Note: the PDK is modified. The flow below ran on IHP SG13G2 with a modified .lib file, in which the cells' delays, pin capacitances and power were randomly rescaled. The results are therefore not those of the original IHP SG13G2. The other PDK files (.lef, .gds, wire RC) are unchanged.

--- src/rtl/fp_normalize_if.sv ---
// Handshake and data bundle for the FP normalizer.
// slave = the normalizer's view; master = the producer/consumer view.
interface fp_normalize_if #(
  parameter int MANTISSA_WIDTH = 24,
  parameter int EXPONENT_WIDTH = 8
);
  logic                      aInValid;
  logic                      anInReady;
  logic                      aInSign;
  logic [EXPONENT_WIDTH-1:0] aInExponent;
  logic [MANTISSA_WIDTH:0]   aInMantissa;
  logic                      aInSticky;
  logic                      anOutValid;
  logic                      aOutReady;
  logic                      anOutSign;
  logic [EXPONENT_WIDTH-1:0] anOutExponent;
  logic [MANTISSA_WIDTH-1:0] anOutMantissa;
  logic                      anOutZero;
  logic                      anOutOverflow;
  logic                      anOutUnderflow;
  logic                      anOutSticky;

  modport slave (
    input  aInValid, aInSign, aInExponent, aInMantissa, aInSticky, aOutReady,
    output anInReady, anOutValid, anOutSign, anOutExponent, anOutMantissa,
           anOutZero, anOutOverflow, anOutUnderflow, anOutSticky
  );

  modport master (
    output aInValid, aInSign, aInExponent, aInMantissa, aInSticky, aOutReady,
    input  anInReady, anOutValid, anOutSign, anOutExponent, anOutMantissa,
           anOutZero, anOutOverflow, anOutUnderflow, anOutSticky
  );
endinterface

--- src/rtl/fp_normalize.sv ---
// Two-stage floating-point normalizer.
// Stage 1 captures the beat and its leading-zero count below the carry bit;
// stage 2 applies the carry/hidden/shift/zero rule and registers the result.
// Both stages use valid/ready with bubble collapsing, so throughput is one
// beat per cycle and a full pipe holds its output while stalled.
module fp_normalize #(
  parameter int MANTISSA_WIDTH = 24,
  parameter int EXPONENT_WIDTH = 8
) (
  input logic           aClock,
  input logic           aReset,
  fp_normalize_if.slave bus
);
  localparam int MW = MANTISSA_WIDTH;
  localparam int EW = EXPONENT_WIDTH;
  localparam int LW = $clog2(MW + 1);
  // Exponent math is one bit wider so increments/decrements never wrap.
  localparam logic [EW:0] ExpOne = (EW+1)'(1);
  localparam logic [EW:0] ExpMax = {1'b0, {EW{1'b1}}};

  logic          s1Valid, s2Valid;
  logic          s1Sign, s1Sticky;
  logic [EW-1:0] s1Exponent;
  logic [MW:0]   s1Mantissa;
  logic [LW-1:0] s1Lzc, inLzc;

  logic          outSign, outZero, outOverflow, outUnderflow, outSticky;
  logic [EW-1:0] outExponent;
  logic [MW-1:0] outMantissa;

  logic          nxtZero, nxtOverflow, nxtUnderflow, nxtSticky;
  logic [EW-1:0] nxtExponent;
  logic [MW-1:0] nxtMantissa;
  logic [EW:0]   expExt, expInc, lzcExt;

  logic s2Advance, inReady;

  assign s2Advance = !s2Valid || bus.aOutReady;
  assign inReady   = !s1Valid || s2Advance;

  // Leading-zero count of the bits below the carry; the highest set bit wins.
  always_comb begin
    inLzc = LW'(MW);
    for (int i = 0; i < MW; i++)
      if (bus.aInMantissa[i]) inLzc = LW'(MW - 1 - i);
  end

  // Stage 1: capture the accepted beat together with its LZC.
  always_ff @(posedge aClock or posedge aReset) begin
    if (aReset) begin
      s1Valid    <= 1'b0;
      s1Sign     <= 1'b0;
      s1Sticky   <= 1'b0;
      s1Exponent <= '0;
      s1Mantissa <= '0;
      s1Lzc      <= '0;
    end else if (inReady) begin
      s1Valid <= bus.aInValid;
      if (bus.aInValid) begin
        s1Sign     <= bus.aInSign;
        s1Sticky   <= bus.aInSticky;
        s1Exponent <= bus.aInExponent;
        s1Mantissa <= bus.aInMantissa;
        s1Lzc      <= inLzc;
      end
    end
  end

  // Normalization rule: zero, carry (with overflow), hidden, shift (with underflow).
  always_comb begin
    nxtExponent  = '0;
    nxtMantissa  = '0;
    nxtZero      = 1'b0;
    nxtOverflow  = 1'b0;
    nxtUnderflow = 1'b0;
    nxtSticky    = 1'b0;
    expExt       = {1'b0, s1Exponent};
    expInc       = expExt + ExpOne;
    lzcExt       = (EW+1)'(s1Lzc);
    if (s1Mantissa == '0) begin
      nxtZero = 1'b1;
    end else if (s1Mantissa[MW]) begin
      // Saturate rather than wrap if the incremented exponent reaches all-ones.
      if (expInc >= ExpMax) begin
        nxtOverflow = 1'b1;
        nxtExponent = '1;
      end else begin
        nxtExponent = expInc[EW-1:0];
        nxtMantissa = s1Mantissa[MW:1];
        nxtSticky   = s1Mantissa[0] | s1Sticky;
      end
    end else if (s1Mantissa[MW-1]) begin
      nxtExponent = s1Exponent;
      nxtMantissa = s1Mantissa[MW-1:0];
      nxtSticky   = s1Sticky;
    end else if (expExt <= lzcExt) begin
      nxtUnderflow = 1'b1;
      nxtZero      = 1'b1;
    end else begin
      nxtExponent = EW'(expExt - lzcExt);
      nxtMantissa = s1Mantissa[MW-1:0] << s1Lzc;
      nxtSticky   = s1Sticky;
    end
  end

  // Stage 2: register the result; hold everything while downstream stalls.
  always_ff @(posedge aClock or posedge aReset) begin
    if (aReset) begin
      s2Valid      <= 1'b0;
      outSign      <= 1'b0;
      outExponent  <= '0;
      outMantissa  <= '0;
      outZero      <= 1'b0;
      outOverflow  <= 1'b0;
      outUnderflow <= 1'b0;
      outSticky    <= 1'b0;
    end else if (s2Advance) begin
      s2Valid <= s1Valid;
      if (s1Valid) begin
        outSign      <= s1Sign;
        outExponent  <= nxtExponent;
        outMantissa  <= nxtMantissa;
        outZero      <= nxtZero;
        outOverflow  <= nxtOverflow;
        outUnderflow <= nxtUnderflow;
        outSticky    <= nxtSticky;
      end
    end
  end

  assign bus.anInReady      = inReady;
  assign bus.anOutValid     = s2Valid;
  assign bus.anOutSign      = outSign;
  assign bus.anOutExponent  = outExponent;
  assign bus.anOutMantissa  = outMantissa;
  assign bus.anOutZero      = outZero;
  assign bus.anOutOverflow  = outOverflow;
  assign bus.anOutUnderflow = outUnderflow;
  assign bus.anOutSticky    = outSticky;
endmodule

--- src/flat_wrapper.sv ---
// flat-port wrapper written by rule: the top's interface ports become plain ports
module fp_normalize_flat 
#(
  parameter int MANTISSA_WIDTH = 24,
  parameter int EXPONENT_WIDTH = 8
)
  (aClock, aReset, bus_aInValid, bus_aInSign, bus_aInExponent, bus_aInMantissa, bus_aInSticky, bus_aOutReady, bus_anInReady, bus_anOutValid, bus_anOutSign, bus_anOutExponent, bus_anOutMantissa, bus_anOutZero, bus_anOutOverflow, bus_anOutUnderflow, bus_anOutSticky);
  fp_normalize_if #(.MANTISSA_WIDTH(MANTISSA_WIDTH), .EXPONENT_WIDTH(EXPONENT_WIDTH)) bus_i ();
  input logic aClock;
  input logic aReset;
  input wire logic [$bits(bus_i.aInValid)-1:0] bus_aInValid;
  input wire logic [$bits(bus_i.aInSign)-1:0] bus_aInSign;
  input wire logic [$bits(bus_i.aInExponent)-1:0] bus_aInExponent;
  input wire logic [$bits(bus_i.aInMantissa)-1:0] bus_aInMantissa;
  input wire logic [$bits(bus_i.aInSticky)-1:0] bus_aInSticky;
  input wire logic [$bits(bus_i.aOutReady)-1:0] bus_aOutReady;
  output wire logic [$bits(bus_i.anInReady)-1:0] bus_anInReady;
  output wire logic [$bits(bus_i.anOutValid)-1:0] bus_anOutValid;
  output wire logic [$bits(bus_i.anOutSign)-1:0] bus_anOutSign;
  output wire logic [$bits(bus_i.anOutExponent)-1:0] bus_anOutExponent;
  output wire logic [$bits(bus_i.anOutMantissa)-1:0] bus_anOutMantissa;
  output wire logic [$bits(bus_i.anOutZero)-1:0] bus_anOutZero;
  output wire logic [$bits(bus_i.anOutOverflow)-1:0] bus_anOutOverflow;
  output wire logic [$bits(bus_i.anOutUnderflow)-1:0] bus_anOutUnderflow;
  output wire logic [$bits(bus_i.anOutSticky)-1:0] bus_anOutSticky;
  assign bus_i.aInValid = bus_aInValid;
  assign bus_i.aInSign = bus_aInSign;
  assign bus_i.aInExponent = bus_aInExponent;
  assign bus_i.aInMantissa = bus_aInMantissa;
  assign bus_i.aInSticky = bus_aInSticky;
  assign bus_i.aOutReady = bus_aOutReady;
  assign bus_anInReady = bus_i.anInReady;
  assign bus_anOutValid = bus_i.anOutValid;
  assign bus_anOutSign = bus_i.anOutSign;
  assign bus_anOutExponent = bus_i.anOutExponent;
  assign bus_anOutMantissa = bus_i.anOutMantissa;
  assign bus_anOutZero = bus_i.anOutZero;
  assign bus_anOutOverflow = bus_i.anOutOverflow;
  assign bus_anOutUnderflow = bus_i.anOutUnderflow;
  assign bus_anOutSticky = bus_i.anOutSticky;
  fp_normalize #(.MANTISSA_WIDTH(MANTISSA_WIDTH), .EXPONENT_WIDTH(EXPONENT_WIDTH)) u_core (.aClock(aClock), .aReset(aReset), .bus(bus_i));
endmodule
--- config.mk ---
export PLATFORM = ihp-sg13g2
export DESIGN_NAME = fp_normalize_flat
export DESIGN_NICKNAME = d
export VERILOG_FILES = /design/src/rtl/fp_normalize_if.sv /design/src/rtl/fp_normalize.sv /design/src/flat_wrapper.sv
export SDC_FILE = /design/constraint.sdc
export NUM_CORES = 1
export LEC_CHECK = 0
export BUFFER_PORTS_ARGS = -buffer_cell sg13g2_buf_1
export CAP_MARGIN = 30
export CORE_ASPECT_RATIO = 0.75
export CORE_MARGIN = 22
export CORE_UTILIZATION = 50
export CTS_BUF_LIST = sg13g2_buf_8
export CTS_CLUSTER_DIAMETER = 60
export DETAILED_ROUTE_END_ITERATION = 8
export GPL_TIMING_DRIVEN = 0
export LIB_FILES = /design/modified/sg13g2_stdcell_typ_1p20V_25C.lib
export PLACE_DENSITY = 0.73
export REMOVE_ABC_BUFFERS = 1
export SLEW_MARGIN = 25
export SYNTH_ARGS = -nofsm -noshare
export SYNTH_HDL_FRONTEND = slang
export SYNTH_SLANG_ARGS = --single-unit
export TNS_END_PERCENT = 50
--- constraint.sdc ---
create_clock -name aClock -period 3.7 [get_ports aClock]
set_clock_uncertainty 0.1 [all_clocks]
set_input_delay 0.185 -clock aClock [delete_from_list [all_inputs] [get_ports aClock]]
set_output_delay 0.185 -clock aClock [all_outputs]
set_load 0.005 [all_outputs]
--- ihp-sg13g2_excerpts/config.mk ---
# Excerpt of ihp-sg13g2/config.mk
# The design's config.mk overrides what is set with ?=.
export DONT_USE_CELLS += \
sg13g2_lgcp_1 \
sg13g2_sighold \
sg13g2_slgcp_1 \
sg13g2_dfrbp_2
export MIN_ROUTING_LAYER    ?= Metal2
export MAX_ROUTING_LAYER    ?= Metal5
--- ihp-sg13g2_excerpts/tech.lef ---
# Excerpt of ihp-sg13g2/lef/sg13g2_tech.lef
LAYER Metal2
  TYPE ROUTING ;
  DIRECTION VERTICAL ;
  PITCH 0.48 ;
  WIDTH 0.20 ;
END Metal2
LAYER Metal3
  TYPE ROUTING ;
  DIRECTION HORIZONTAL ;
  PITCH 0.42 ;
  WIDTH 0.20 ;
END Metal3
LAYER Metal4
  TYPE ROUTING ;
  DIRECTION VERTICAL ;
  PITCH 0.48 ;
  WIDTH 0.20 ;
END Metal4
LAYER Metal5
  TYPE ROUTING ;
  DIRECTION HORIZONTAL ;
  PITCH 0.42 ;
  WIDTH 0.20 ;
END Metal5
# Excerpt of ihp-sg13g2/lef/sg13g2_stdcell.lef
SITE CoreSite
  CLASS CORE ;
  SIZE 0.48 BY 3.78 ;
END CoreSite
--- ihp-sg13g2_excerpts/setRC.tcl ---
# Excerpt of ihp-sg13g2/setRC.tcl
# kohm/um and pF/um, for estimates until the routed wires are extracted.
set_layer_rc -layer Metal2 -resistance 2.53519E-03 -capacitance 1.69121E-04
set_layer_rc -layer Metal3 -resistance 1.54329E-03 -capacitance 1.82832E-04
set_layer_rc -layer Metal4 -resistance 6.31424E-04 -capacitance 1.66454E-04
set_layer_rc -layer Metal5 -resistance 6.84051E-04 -capacitance 8.57431E-05
set_wire_rc -signal -resistance 2.07259E-03 -capacitance 1.73072E-04
set_wire_rc -clock -resistance 2.48603E-03 -capacitance 1.44812E-04
--- ihp-sg13g2_excerpts/modified/cells.lib ---
/* modified .lib: these are not the original PDK's values */
/* Excerpt of the modified library that the flow read. Cells: for some kinds of gate, the type with
   the most instances after synthesis of the first run. It also covers part of the worst setup path
   after synthesis of the first run. Delay tables are given for some arcs of that path, cut to the
   rows and columns near its slews and loads. Further tables are examples, with their first few
   index points only. Everything else is left out. */
/* /design/modified/sg13g2_stdcell_typ_1p20V_25C.lib (modified) */
library (sg13g2_stdcell_typ_1p20V_25C) {
  delay_model : table_lookup;
  capacitive_load_unit (1,pf);
  leakage_power_unit : "1pW";
  time_unit : "1ns";
  voltage_unit : "1V";
  nom_voltage : 1.2;
  power_lut_template (POWER_7x7ds1) {
    variable_1 : input_transition_time;
    variable_2 : total_output_net_capacitance;
  }
  lu_table_template (TIMING_DELAY_7x7ds1) {
    variable_1 : input_net_transition;
    variable_2 : total_output_net_capacitance;
  }
  power_lut_template (passive_POWER_7x1ds1) {
    variable_1 : input_transition_time;
  }
  cell (sg13g2_a21oi_2) {
    area : 14.5152;
    pin (Y) {
      direction : "output";
      function : "!((A1*A2)+B1)";
      timing () {
        related_pin : "A1";
        timing_sense : negative_unate;
        timing_type : combinational;
        cell_rise (TIMING_DELAY_7x7ds1) {
          index_1 ("0.0966, 0.174, 0.3294");
          index_2 ("0.001, 0.0468");
          values ( \
            "0.111715, 0.350082", \
            "0.133198, 0.395115", \
            "0.158014, 0.474269" \
          );
        }
      }
    }
    pin (A1) {
      direction : "input";
      capacitance : 0.00540613;
    }
    pin (A2) {
      direction : "input";
      capacitance : 0.00565466;
    }
    pin (B1) {
      direction : "input";
      capacitance : 0.0052453;
    }
  }
  cell (sg13g2_a221oi_1) {
    area : 14.5152;
    cell_leakage_power : 178.377;
    pin (Y) {
      direction : "output";
      function : "!((A1*A2)+(B1*B2)+C1)";
      internal_power () {
        related_pin : "C1";
        rise_power (POWER_7x7ds1) {
          index_1 ("0.0186, 0.0966");
          index_2 ("0.001, 0.0234");
          values ( \
            "0.00375613, 0.00407106", \
            "0.00361172, 0.00383019" \
          );
        }
      }
    }
    pin (A1) {
      direction : "input";
      capacitance : 0.00275889;
    }
    pin (A2) {
      direction : "input";
      capacitance : 0.0027923;
    }
    pin (B1) {
      direction : "input";
      capacitance : 0.00271981;
    }
    pin (B2) {
      direction : "input";
      capacitance : 0.00280915;
    }
    pin (C1) {
      direction : "input";
      capacitance : 0.00265599;
    }
  }
  cell (sg13g2_and2_1) {
    area : 9.072;
    cell_leakage_power : 207.791;
    pin (X) {
      direction : "output";
      function : "(A*B)";
      timing () {
        related_pin : "A";
        timing_sense : positive_unate;
        timing_type : combinational;
        cell_rise (TIMING_DELAY_7x7ds1) {
          index_1 ("0.0186, 0.0966, 0.174");
          index_2 ("0.001, 0.0234, 0.039");
          values ( \
            "0.078894, 0.160748, 0.212754", \
            "0.1172, 0.200212, 0.252128", \
            "0.142337, 0.226332, 0.278517" \
          );
        }
      }
    }
    pin (A) {
      direction : "input";
      capacitance : 0.00254256;
    }
    pin (B) {
      direction : "input";
      capacitance : 0.00253612;
    }
  }
  cell (sg13g2_buf_1) {
    area : 7.2576;
    cell_leakage_power : 193.055;
    pin (X) {
      direction : "output";
      function : "A";
    }
    pin (A) {
      direction : "input";
      capacitance : 0.00196915;
    }
  }
  cell (sg13g2_buf_8) {
    area : 23.5872;
    pin (X) {
      direction : "output";
      function : "A";
      timing () {
        related_pin : "A";
        timing_sense : positive_unate;
        timing_type : combinational;
        cell_rise (TIMING_DELAY_7x7ds1) {
          index_1 ("0.0186, 0.0966, 0.174");
          index_2 ("0.001, 0.1872");
          values ( \
            "0.0921862, 0.212373", \
            "0.15457, 0.276697", \
            "0.195155, 0.320522" \
          );
        }
      }
    }
    pin (A) {
      direction : "input";
      capacitance : 0.00745223;
    }
  }
  cell (sg13g2_dfrbpq_1) {
    area : 48.9888;
    cell_leakage_power : 622.83;
    pin (Q) {
      direction : "output";
      function : "IQ";
      timing () {
        related_pin : "CLK";
        timing_sense : non_unate;
        timing_type : rising_edge;
        cell_fall (TIMING_DELAY_7x7ds1) {
          index_1 ("0.0186, 0.0966");
          index_2 ("0.001, 0.0234");
          values ( \
            "0.257656, 0.349227", \
            "0.320463, 0.412245" \
          );
        }
      }
    }
    pin (CLK) {
      direction : "input";
      capacitance : 0.00282507;
      internal_power () {
        rise_power (passive_POWER_7x1ds1) {
          index_1 ("0.0186, 0.0966, 0.174");
          values ( \
            "0.0107154, 0.0103407, 0.0103663" \
          );
        }
      }
    }
    pin (D) {
      direction : "input";
      capacitance : 0.00144801;
    }
    pin (RESET_B) {
      direction : "input";
      capacitance : 0.00518839;
    }
    ff (IQ,IQN) {
      clear : "RESET_B'";
      clocked_on : "CLK";
      next_state : "D";
    }
  }
  cell (sg13g2_inv_1) {
    area : 5.4432;
    cell_leakage_power : 125.376;
    pin (Y) {
      direction : "output";
      function : "!(A)";
      timing () {
        related_pin : "A";
        timing_sense : negative_unate;
        timing_type : combinational;
        cell_rise (TIMING_DELAY_7x7ds1) {
          index_1 ("0.0186, 0.0966, 0.174");
          index_2 ("0.001, 0.0234, 0.039");
          values ( \
            "0.0306414, 0.126496, 0.190924", \
            "0.0593518, 0.189795, 0.25679", \
            "0.0736944, 0.239935, 0.314743" \
          );
        }
      }
    }
    pin (A) {
      direction : "input";
      capacitance : 0.00246601;
    }
  }
  cell (sg13g2_mux2_1) {
    area : 18.144;
    cell_leakage_power : 418.776;
    pin (X) {
      direction : "output";
      function : "(!S*A0)+(S*A1)";
      timing () {
        related_pin : "A0";
        timing_sense : positive_unate;
        timing_type : combinational;
        cell_rise (TIMING_DELAY_7x7ds1) {
          index_1 ("0.0186, 0.0966");
          index_2 ("0.001, 0.0234");
          values ( \
            "0.0956479, 0.181146", \
            "0.138643, 0.224544" \
          );
        }
      }
      internal_power () {
        related_pin : "S";
        rise_power (POWER_7x7ds1) {
          index_1 ("0.0186, 0.0966, 0.174");
          index_2 ("0.001, 0.0234, 0.039");
          values ( \
            "0.00907677, 0.00945737, 0.00948487", \
            "0.00898543, 0.00934673, 0.00940513", \
            "0.00895423, 0.00924473, 0.00930633" \
          );
        }
      }
    }
    pin (A0) {
      direction : "input";
      capacitance : 0.00250249;
    }
    pin (A1) {
      direction : "input";
      capacitance : 0.00259615;
    }
    pin (S) {
      direction : "input";
      capacitance : 0.00454528;
    }
  }
  cell (sg13g2_nand2_1) {
    area : 7.2576;
    cell_leakage_power : 114.556;
    pin (Y) {
      direction : "output";
      function : "!(A*B)";
    }
    pin (A) {
      direction : "input";
      capacitance : 0.00274163;
    }
    pin (B) {
      direction : "input";
      capacitance : 0.00282921;
    }
  }
  cell (sg13g2_nand2b_2) {
    area : 14.5152;
    pin (Y) {
      direction : "output";
      function : "!(!A_N*B)";
      timing () {
        related_pin : "A_N";
        timing_sense : positive_unate;
        timing_type : combinational;
        cell_fall (TIMING_DELAY_7x7ds1) {
          index_1 ("0.0186, 0.0966");
          index_2 ("0.001, 0.0468, 0.078");
          values ( \
            "0.153269, 0.342584, 0.464053", \
            "0.222744, 0.412468, 0.534094" \
          );
        }
      }
    }
    pin (A_N) {
      direction : "input";
      capacitance : 0.0020897;
    }
    pin (B) {
      direction : "input";
      capacitance : 0.00533488;
    }
  }
  cell (sg13g2_nor2_1) {
    area : 7.2576;
    cell_leakage_power : 162.53;
    pin (Y) {
      direction : "output";
      function : "!(A+B)";
      timing () {
        related_pin : "A";
        timing_sense : negative_unate;
        timing_type : combinational;
        cell_rise (TIMING_DELAY_7x7ds1) {
          index_1 ("0.0186, 0.0966, 0.174");
          index_2 ("0.001, 0.0234, 0.039");
          values ( \
            "0.0612439, 0.252459, 0.383536", \
            "0.0957915, 0.297898, 0.429417", \
            "0.114563, 0.337546, 0.470742" \
          );
        }
      }
    }
    pin (A) {
      direction : "input";
      capacitance : 0.00386166;
    }
    pin (B) {
      direction : "input";
      capacitance : 0.00370721;
    }
  }
  cell (sg13g2_o21ai_1) {
    area : 9.072;
    cell_leakage_power : 177.296;
    pin (Y) {
      direction : "output";
      function : "!((A1+A2)*B1)";
      timing () {
        related_pin : "A1";
        timing_sense : negative_unate;
        timing_type : combinational;
        cell_fall (TIMING_DELAY_7x7ds1) {
          index_1 ("0.0966, 0.174");
          index_2 ("0.001, 0.0234, 0.039");
          values ( \
            "0.129586, 0.312502, 0.427871", \
            "0.159098, 0.365147, 0.485074" \
          );
        }
      }
    }
    pin (A1) {
      direction : "input";
      capacitance : 0.00350641;
    }
    pin (A2) {
      direction : "input";
      capacitance : 0.00347422;
    }
    pin (B1) {
      direction : "input";
      capacitance : 0.00333802;
    }
  }
  cell (sg13g2_or2_1) {
    area : 9.072;
    cell_leakage_power : 139.023;
    pin (X) {
      direction : "output";
      function : "(A+B)";
    }
    pin (A) {
      direction : "input";
      capacitance : 0.00308594;
    }
    pin (B) {
      direction : "input";
      capacitance : 0.0028714;
    }
  }
  cell (sg13g2_or4_2) {
    area : 16.3296;
    pin (X) {
      direction : "output";
      function : "(A+B+C+D)";
      timing () {
        related_pin : "D";
        timing_sense : positive_unate;
        timing_type : combinational;
        cell_fall (TIMING_DELAY_7x7ds1) {
          index_1 ("0.0186, 0.0966, 0.174, 0.3294");
          index_2 ("0.001, 0.0468");
          values ( \
            "0.285835, 0.447071", \
            "0.325443, 0.486289", \
            "0.366407, 0.527752", \
            "0.438037, 0.601284" \
          );
        }
      }
    }
    pin (A) {
      direction : "input";
      capacitance : 0.0032099;
    }
    pin (B) {
      direction : "input";
      capacitance : 0.00311891;
    }
    pin (C) {
      direction : "input";
      capacitance : 0.00307938;
    }
    pin (D) {
      direction : "input";
      capacitance : 0.00297257;
    }
  }
  cell (sg13g2_xnor2_1) {
    area : 14.5152;
    cell_leakage_power : 280.464;
    pin (Y) {
      direction : "output";
      function : "!(A^B)";
      timing () {
        related_pin : "A";
        timing_sense : non_unate;
        timing_type : combinational;
        cell_rise (TIMING_DELAY_7x7ds1) {
          index_1 ("0.0186, 0.0966");
          index_2 ("0.001, 0.0234");
          values ( \
            "0.0576599, 0.1976", \
            "0.0868541, 0.231698" \
          );
        }
      }
    }
    pin (A) {
      direction : "input";
      capacitance : 0.00500339;
    }
    pin (B) {
      direction : "input";
      capacitance : 0.0045286;
    }
  }
}
(results with the modified .lib)
* Cells and area after synthesis of the first run, for the excerpt's cell types
** Cells by type
- nand2_1 :: number 83, area 602.4 sq um
- dfrbpq_1 :: number 79, area 3870.1 sq um
- mux2_1 :: number 72, area 1306.4 sq um
- a221oi_1 :: number 55, area 798.3 sq um
- nor2_1 :: number 52, area 377.4 sq um
- o21ai_1 :: number 48, area 435.5 sq um
- buf_1 :: number 44, area 319.3 sq um
- inv_1 :: number 22, area 119.8 sq um
- xnor2_1 :: number 8, area 116.1 sq um
- buf_8 :: number 7, area 165.1 sq um
- and2_1 :: number 6, area 54.4 sq um
- or2_1 :: number 5, area 45.4 sq um
- nand2b_2 :: number 4, area 58.1 sq um
- a21oi_2 :: number 2, area 29.0 sq um
- or4_2 :: number 1, area 16.3 sq um
- types not in the excerpt (22) :: number 193, area 2423.4 sq um
- all cells :: number 681, area 10737.0 sq um

* Cell delays on the worst setup path before layout of the first run
Ideal clock, no wire load.
** Start of the path
- Kind :: reg2reg
- Clock arrival at the launching flip-flop :: 0.0000 ns
** Arc by arc
- dfrbpq_1 :: pins CLK -> Q, edge in and out rise -> fall, slew at the input 0.0000 ns, output load 0.0146 pF, arc delay 0.2982 ns
- buf_16 :: pins A -> X, edge in and out fall -> fall, slew at the input 0.0892 ns, output load 0.0350 pF, arc delay 0.1697 ns
- nand2b_2 :: pins A_N -> Y, edge in and out fall -> fall, slew at the input 0.0410 ns, output load 0.0083 pF, arc delay 0.2035 ns
- nand4_1 :: pins B -> Y, edge in and out fall -> rise, slew at the input 0.0816 ns, output load 0.0072 pF, arc delay 0.1370 ns
- o21ai_1 :: pins A1 -> Y, edge in and out rise -> fall, slew at the input 0.1210 ns, output load 0.0057 pF, arc delay 0.1785 ns
- or4_2 :: pins D -> X, edge in and out fall -> fall, slew at the input 0.1118 ns, output load 0.0110 pF, arc delay 0.3687 ns
- a21oi_2 :: pins A1 -> Y, edge in and out fall -> rise, slew at the input 0.1012 ns, output load 0.0152 pF, arc delay 0.1871 ns
- buf_8 :: pins A -> X, edge in and out rise -> rise, slew at the input 0.1633 ns, output load 0.0286 pF, arc delay 0.2081 ns
- nand3_1 :: pins A -> Y, edge in and out rise -> fall, slew at the input 0.0566 ns, output load 0.0028 pF, arc delay 0.1227 ns
- a221oi_1 :: pins A2 -> Y, edge in and out fall -> rise, slew at the input 0.1461 ns, output load 0.0014 pF, arc delay 0.2756 ns
** At the end point
- Arrival time :: 2.1490 ns
- Required time :: 3.3338 ns
- Slack :: 1.1847 ns

(results with the modified .lib)
==> run_results.csv, run 1 <==
group,metric,value,unit
detailed_routing,viasPerCell,7.33,
timing,min_period,3.49,ns
finish,fin_nets,858,
run_status,violations,"fanout limit",
power_and_ir_drop,switching_power,734,uW
place,routabilityCongestion,0.518,
min_path,hp-start,"bus_aInMantissa[21]",
timing,max-slew-margin-rel,75.3,%
synth,ys_seq_elements,79,
synth,synth.area.top_cells,"dfrbpq_1 (36%), mux2_1 (12%), a221oi_1 (7.4%)",
synth,synth.yosys.seq_area_share,36.0,%
detailed_routing,totalWireLength,27.1,mm
critical_path,cp_cell_sequence,"buf_1 > buf_4 > nand2b_2 > nand4_1 > o21ai_1 > or4_2 > a21oi_2 > buf_8 > buf_2 > nand2_1 > a221oi_1",
power_and_ir_drop,p_seq_share,53.1,%
floorplanning,die_w,213,um
timing,hold_violations,0,
global_routing,grt_max_degree,17,
finish,final_cell_mix,"buf_1 (167), nand2_1 (82), dfrbpq_1 (77)",
synth,synth_area,0.0107,mm2
critical_path,r2r_end,"u_core.bus.anOutMantissa[19]",
place,port_buffers,77,
timing,fin_setup_tns,0,ns
critical_path,worstRegToRegCells,11,
critical_path,regToRegSetupSlack,0.21,ns
critical_path,cp.arrival,3.49,ns
power_and_ir_drop,clockPowerShare,18.6,%
detailed_routing,drtIter0Drc,491,
global_routing,grt_first_pass_wirelength,41.5,mm
clocking,htree_levels,4,
critical_path,r2r-start,"u_core.s1Lzc[2]",
floorplanning,chipHeight,171,um
critical_path,worstPathMaxFanout,8,
clocking,clockBufferDepth,2,
detailed_routing,ant_nets,0,
timing,setup_viol,0,
detailed_routing,drc,0,
timing,fmaxAchievable,287,MHz
critical_path,cp_data_required_time,3.70,ns
synth,synth-main-ff-cell,"dfrbpq_1",
synth,synth_cell_type_count,37,
run,drv_cap,0,
critical_path,cp_slowest_stage_delay,0.42,ns
timing,rsz0062_at_grt,"no",
critical_path,cp-end-kind,"register",
clocking,clkTransAtPathRegs,0.05,ns
place,dp.final_hpwl,21.8,mm
global_routing,first_global_vias,6025,
detailed_routing,vias,6000,
clocking,cts_tree,"done",
clocking,cts-root-buf,"buf_8",
detailed_routing,dr.pass1.iters,4,
critical_path,worstSetupPathType,"reg -> reg",
run_status,status,"finished, violations left",
finish,fin_util,56.8,%
power_and_ir_drop,power.internal,1900,uW
floorplanning,initial_core_util,50.9,%
finish,drive_gt1_share,5.75,%
timing,whs,0.0361,ns
floorplanning,die_area,0.0364,mm2
power_and_ir_drop,swShare,27.8,%
floorplanning,nWellTaps,0,
min_path,whs_path_depth,2,
synth,syn_avg_cell_area,15.8,um2
clocking,worstSkewPairLatency,0.39,ns
critical_path,startpoint_type,"register",
timing,post-route-period-util,94.3,%
global_routing,globalRoute.totalOverflow,0,
power_and_ir_drop,pwr-share-comb,28.3,%
floorplanning,rows,33,
detailed_routing,avgRoutedWirePerCell,33.1,um
global_routing,grt_use_total,9.96,%
synth,syn_inst,681,
min_path,whs_endpoint,"u_core.s1Mantissa[21]",
min_path,worstHoldPathType,"in -> reg",
power_and_ir_drop,power.density,220,mW/mm2
power_and_ir_drop,leakage,0.829,uW
timing,worst_pin_slew,0.618,ns
clocking,clock-sinks,79,
timing,drv_slew,0,
finish,diodes,0,
synth,yosysWarnings,1,
synth,yosys.area.top_type,"dfrbpq_1",
floorplanning,core-area,0.0211,mm2
synth,synth_top_area_share,36.0,%
timing,drv_fanout,1,
clocking,cts_buffers,17,
finish,layout_commonest_cell,"buf_1",
critical_path,slowest_stage,"or4_2",
power_and_ir_drop,ir_drop,3.83,mV
floorplanning,io_pins,78,
finish,syn2layout_area_growth,11.5,%
global_routing,antenna_found_initial,0,
==> per-layer routing <==
metal	vias to the layer above	GRT usage (%)	wire [um]
Metal3	356	17.1	12800
Metal4	31	0.599	1870
Metal2	2805	22.8	12100
Metal1	2808	-	-
Metal5	-	0	305
==> power by group through the flow <==
stage | clock network, uW | logic [uW] | registers [uW]
global placement | 0 | 627 | 1490
detailed placement | 0 | 720 | 1420
global route | 527 | 816 | 1410
floorplan | 0 | 435 | 1450
finish | 490 | 746 | 1400
CTS | 496 | 735 | 1400
==> cell type report <==
| cell class | instances | area (um2) |
|---|---|---|
| fillers | 1143 | 9100 |
| clock inverters | 1 | 5.44 |
| clock buffers | 17 | 401 |
| inverters | 23 | 127 |
| repair buffers | 199 | 1650 |
| flip-flops and latches | 79 | 3870 |
| multi-input cells | 499 | 5910 |
==> worst max-delay path, delay by kind of cell (launching register included) <==
kind | cells | cell delay [ns]
flip-flops | 1 | 0.30
buffers and inverters | 4 | 1.10
AND/OR/NAND/NOR | 4 | 1.02
AO/OA/AOI/OAI | 3 | 0.69
==> registers in the layout, indices dropped and copies added, names as in the netlist <==
name	flops
u_core.bus.anOutExponent	8
u_core.bus.anOutMantissa	24
u_core.bus.anOutOverflow	1
u_core.bus.anOutSign	1
u_core.bus.anOutSticky	1
u_core.bus.anOutUnderflow	1
u_core.bus.anOutValid	1
u_core.bus.anOutZero	1
u_core.s1Exponent	8
u_core.s1Lzc	5
u_core.s1Mantissa	25
u_core.s1Sign	1
u_core.s1Sticky	1
u_core.s1Valid	1
==> kinds of logic (layout without fill, tap and decap cells) <==
group / after synthesis / count (layout) / share of synthesized area, %
AOI/OAI and AO/OA: 160 / 160 / 16.8
muxes: 88 / 88 / 17.8
buffers and inverters: 103 / 240 / 8.92
DFF: 79 / 79 / 36.0
xor gates and xnor gates: 10 / 10 / 1.35
and+or+nand+nor: 241 / 241 / 19.0
==> stage by stage <==
step                      setup WS, ns  cell area [um2]  std cells  total power, uW
after floorplan                -0.0748             9910        601             1880
after global placement           -1.74            10500        678             2120
after detailed placement        -0.520            11200        786             2140
after CTS                       0.0375            11900        819             2630
after global routing           0.00982            12000        818             2760
final                            0.211            12000        818             2640
==> synth_stat cells (all sizes together) (3+ instances only) <==
cell and count:
nand2 83, buf 80, dfrbpq 79, mux2 72, a221oi 55, nor2 53
o21ai 48, a21oi 37, inv 23, nand2b 21, nand3 18, nor2b 17
a22oi 16, mux4 16, nor3 15, nor4 9, xnor2 8, and2 6
or2 5, a21o 4, and4 3, nand3b 3
==> worst max-delay path by stage <==
stage                                from                           end  slack [ns]
detailed placement        u_core.s1Lzc[3]  u_core.bus.anOutMantissa[19]       -0.52
global placement            bus_aOutReady  u_core.bus.anOutMantissa[15]       -1.74
finish                    u_core.s1Lzc[2]  u_core.bus.anOutMantissa[19]        0.21
CTS                       u_core.s1Lzc[0]  u_core.bus.anOutMantissa[18]        0.04
floorplan                 u_core.s1Lzc[1]   u_core.bus.anOutMantissa[7]       -0.07
global route        u_core.s1Mantissa[13]   u_core.bus.anOutExponent[2]        0.01
==> what timing repair did <==
| item | CTS | global route |
|---|---|---|
| hold buffers | 15 | 0 |
| gates resized for setup | 11 | 16 |
| pin swaps | 0 | 1 |
| setup buffers | 1 | 0 |
| setup endpoints to repair | 24 | 23 |
| hold endpoints to repair | 15 | 0 |
No activity file was read; power rests on OpenSTA's default activity.
==> inputs of run 2 (changes only) <==
==> constraint.sdc (replaced) <==
create_clock -name aClock -period 3.7 [get_ports aClock]
set_clock_uncertainty 0.1 [all_clocks]
set_input_delay 0.37 -clock aClock [delete_from_list [all_inputs] [get_ports aClock]]
set_output_delay 0.37 -clock aClock [all_outputs]
set_load 0.005 [all_outputs]
(results with the modified .lib)
==> run_results.csv, run 2 (same netlist as run 1, synthesis figures left out) <==
group,metric,value,unit
detailed_routing,totalWireLength,26.7,mm
detailed_routing,dr.pass1.iters,4,
finish,regMostFlops,"u_core.s1Mantissa",
timing,worst_pin_slew,0.633,ns
timing,fin_ws,0.217,ns
finish,diodes,0,
clocking,cts_tree,"done",
detailed_routing,viasPerCell,7.29,
finish,fillers,1162,
global_routing,first_global_vias,5986,
run,drv_cap,0,
timing,fmaxAchievable,287,MHz
power_and_ir_drop,swShare,27.8,%
timing,min_period,3.48,ns
min_path,whs_path_depth,2,
floorplanning,chipHeight,171,um
timing,rsz0062_at_grt,"no",
finish,multi_input_area,0.00591,mm2
timing,fin_setup_tns,0,ns
floorplanning,die_w,213,um
critical_path,cp-end-kind,"register",
clocking,clockBufferDepth,2,
global_routing,grt_first_pass_wirelength,40.9,mm
timing,hold_violations,0,
timing,drv_fanout,1,
global_routing,globalRoute.totalOverflow,0,
critical_path,cp.arrival,3.48,ns
power_and_ir_drop,power.density,224,mW/mm2
place,dp_slack,-0.520,ns
critical_path,cp_data_required_time,3.70,ns
clocking,worstSkewPairLatency,0.39,ns
finish,fin_nets,843,
detailed_routing,avgRoutedWirePerCell,33.2,um
finish,syn2layout_area_growth,9.23,%
critical_path,worstSetupPathType,"reg -> reg",
floorplanning,nWellTaps,0,
run_status,status,"finished, violations left",
clocking,cts_buffers,17,
power_and_ir_drop,switching_power,731,uW
clocking,htree_levels,4,
timing,max-slew-margin-rel,74.7,%
global_routing,antenna_found_initial,0,
critical_path,startpoint_type,"register",
min_path,worstHoldPathType,"in -> reg",
power_and_ir_drop,pwr-share-comb,28.1,%
floorplanning,die_area,0.0364,mm2
detailed_routing,drc,0,
floorplanning,initial_core_util,50.9,%
finish,layout_commonest_cell,"buf_1",
clocking,cts-root-buf,"buf_8",
power_and_ir_drop,power.internal,1900,uW
finish,fin_cells,803,
place,routabilityCongestion,0.518,
finish,register_area,0.00387,mm2
power_and_ir_drop,p_total,2630,uW
power_and_ir_drop,clockPowerShare,18.6,%
floorplanning,rows,33,
place,dp.final_hpwl,21.8,mm
detailed_routing,drtIter0Drc,497,
power_and_ir_drop,leakage,0.837,uW
finish,fin_util,55.6,%
place,port_buffers,77,
finish,final_cell_mix,"buf_1 (167), nand2_1 (82), dfrbpq_1 (77)",
timing,drv_slew,0,
run_status,violations,"fanout limit",
global_routing,grt_use_total,9.81,%
global_routing,grt_max_degree,17,
detailed_routing,ant_nets,0,
detailed_routing,vias,5857,
place,dpl.cell_count,786,
timing,post-route-period-util,94.1,%
critical_path,worstRegToRegCells,11,
floorplanning,core-area,0.0211,mm2
finish,drive_gt1_share,5.85,%
power_and_ir_drop,ir_drop,3.69,mV
floorplanning,io_pins,78,
timing,setup_viol,0,
power_and_ir_drop,p_seq_share,53.3,%
clocking,clkTransAtPathRegs,0.05,ns
finish,largest_reg_flops,25,
clocking,clock-sinks,79,
critical_path,worstPathMaxFanout,8,
[run 2: cell count changes in the layout (fill, tap and decap cells not counted), sizes merged]
cell | before | now
dlygate4sd3 | 15 | 0
[run 2: worst paths after layout]
| check | startpoint | to | slack [ns] |
|---|---|---|---|
| max | u_core.s1Lzc[2] | u_core.bus.anOutMantissa[19] | 0.22 |
| min | bus_aInExponent[7] | u_core.s1Exponent[7] | 0.14 |
| max reg2reg | u_core.s1Lzc[2] | u_core.bus.anOutMantissa[19] | 0.22 |
| min reg2reg | u_core.bus.anOutSign | u_core.bus.anOutSign | 0.40 |
| max in group asynchronous | aReset | u_core.bus.anOutMantissa[8] | 1.42 |
| min in group asynchronous | aReset | u_core.s1Sticky | 0.48 |
[run 2: timing repair]
action | in CTS | in global routing
hold buffers | 0 | 0
setup buffers | 1 | 0
cloned | 0 | 0
endpoints found under the setup margin | 24 | 23
pin swaps | 0 | 1
gates resized for setup | 11 | 16
[run 2: area by class of cell]
| class | instances | area share, % |
|---|---|---|
| clock buffers | 17 | 3.42 |
| flip-flops and latches | 79 | 33.0 |
| inverters | 23 | 1.08 |
| multi-input cells | 499 | 50.4 |
| repair buffers | 184 | 12.0 |
| clock inverters | 1 | 0.0464 |
[run 2: stage by stage]
step	hold WS [ns]	instance area, um2
6_report	0.140	11700
5_1_grt	0.117	11700
4_1_cts	0.124	11700
3_5_place_dp	0.377	11200
3_3_place_gp	0.378	10500
2_1_floorplan	0.364	9910
[run 2: power groups by stage]
stage               clock [uW]  sequential (uW)  combinational (uW)
floorplan                    0             1450                 435
global placement             0             1490                 627
detailed placement           0             1420                 720
CTS                        496             1400                 728
global route               527             1410                 806
finish                     489             1400                 738
[run 2: worst max-delay path: stages, from the launching register on]
cell and delay, ns:
dfrbpq_1 0.30, buf_1 0.27, buf_4 0.33, nand2b_2 0.18
nand4_1 0.18, o21ai_1 0.19, or4_2 0.41, a21oi_2 0.18
buf_8 0.23, buf_2 0.25, nand2_1 0.23, a221oi_1 0.32
[run 2: per-layer routing]
| metal | up-vias | wire length, um | part of all wire (%) | GRT usage [%] |
|---|---|---|---|---|
| Metal1 | 2774 | - | - | - |
| Metal4 | 12 | 1620 | 6.1 | 0.611 |
| Metal2 | 2744 | 12000 | 45 | 22.2 |
| Metal5 | - | 174 | 0.65 | 0 |
| Metal3 | 327 | 12900 | 48 | 17.0 |
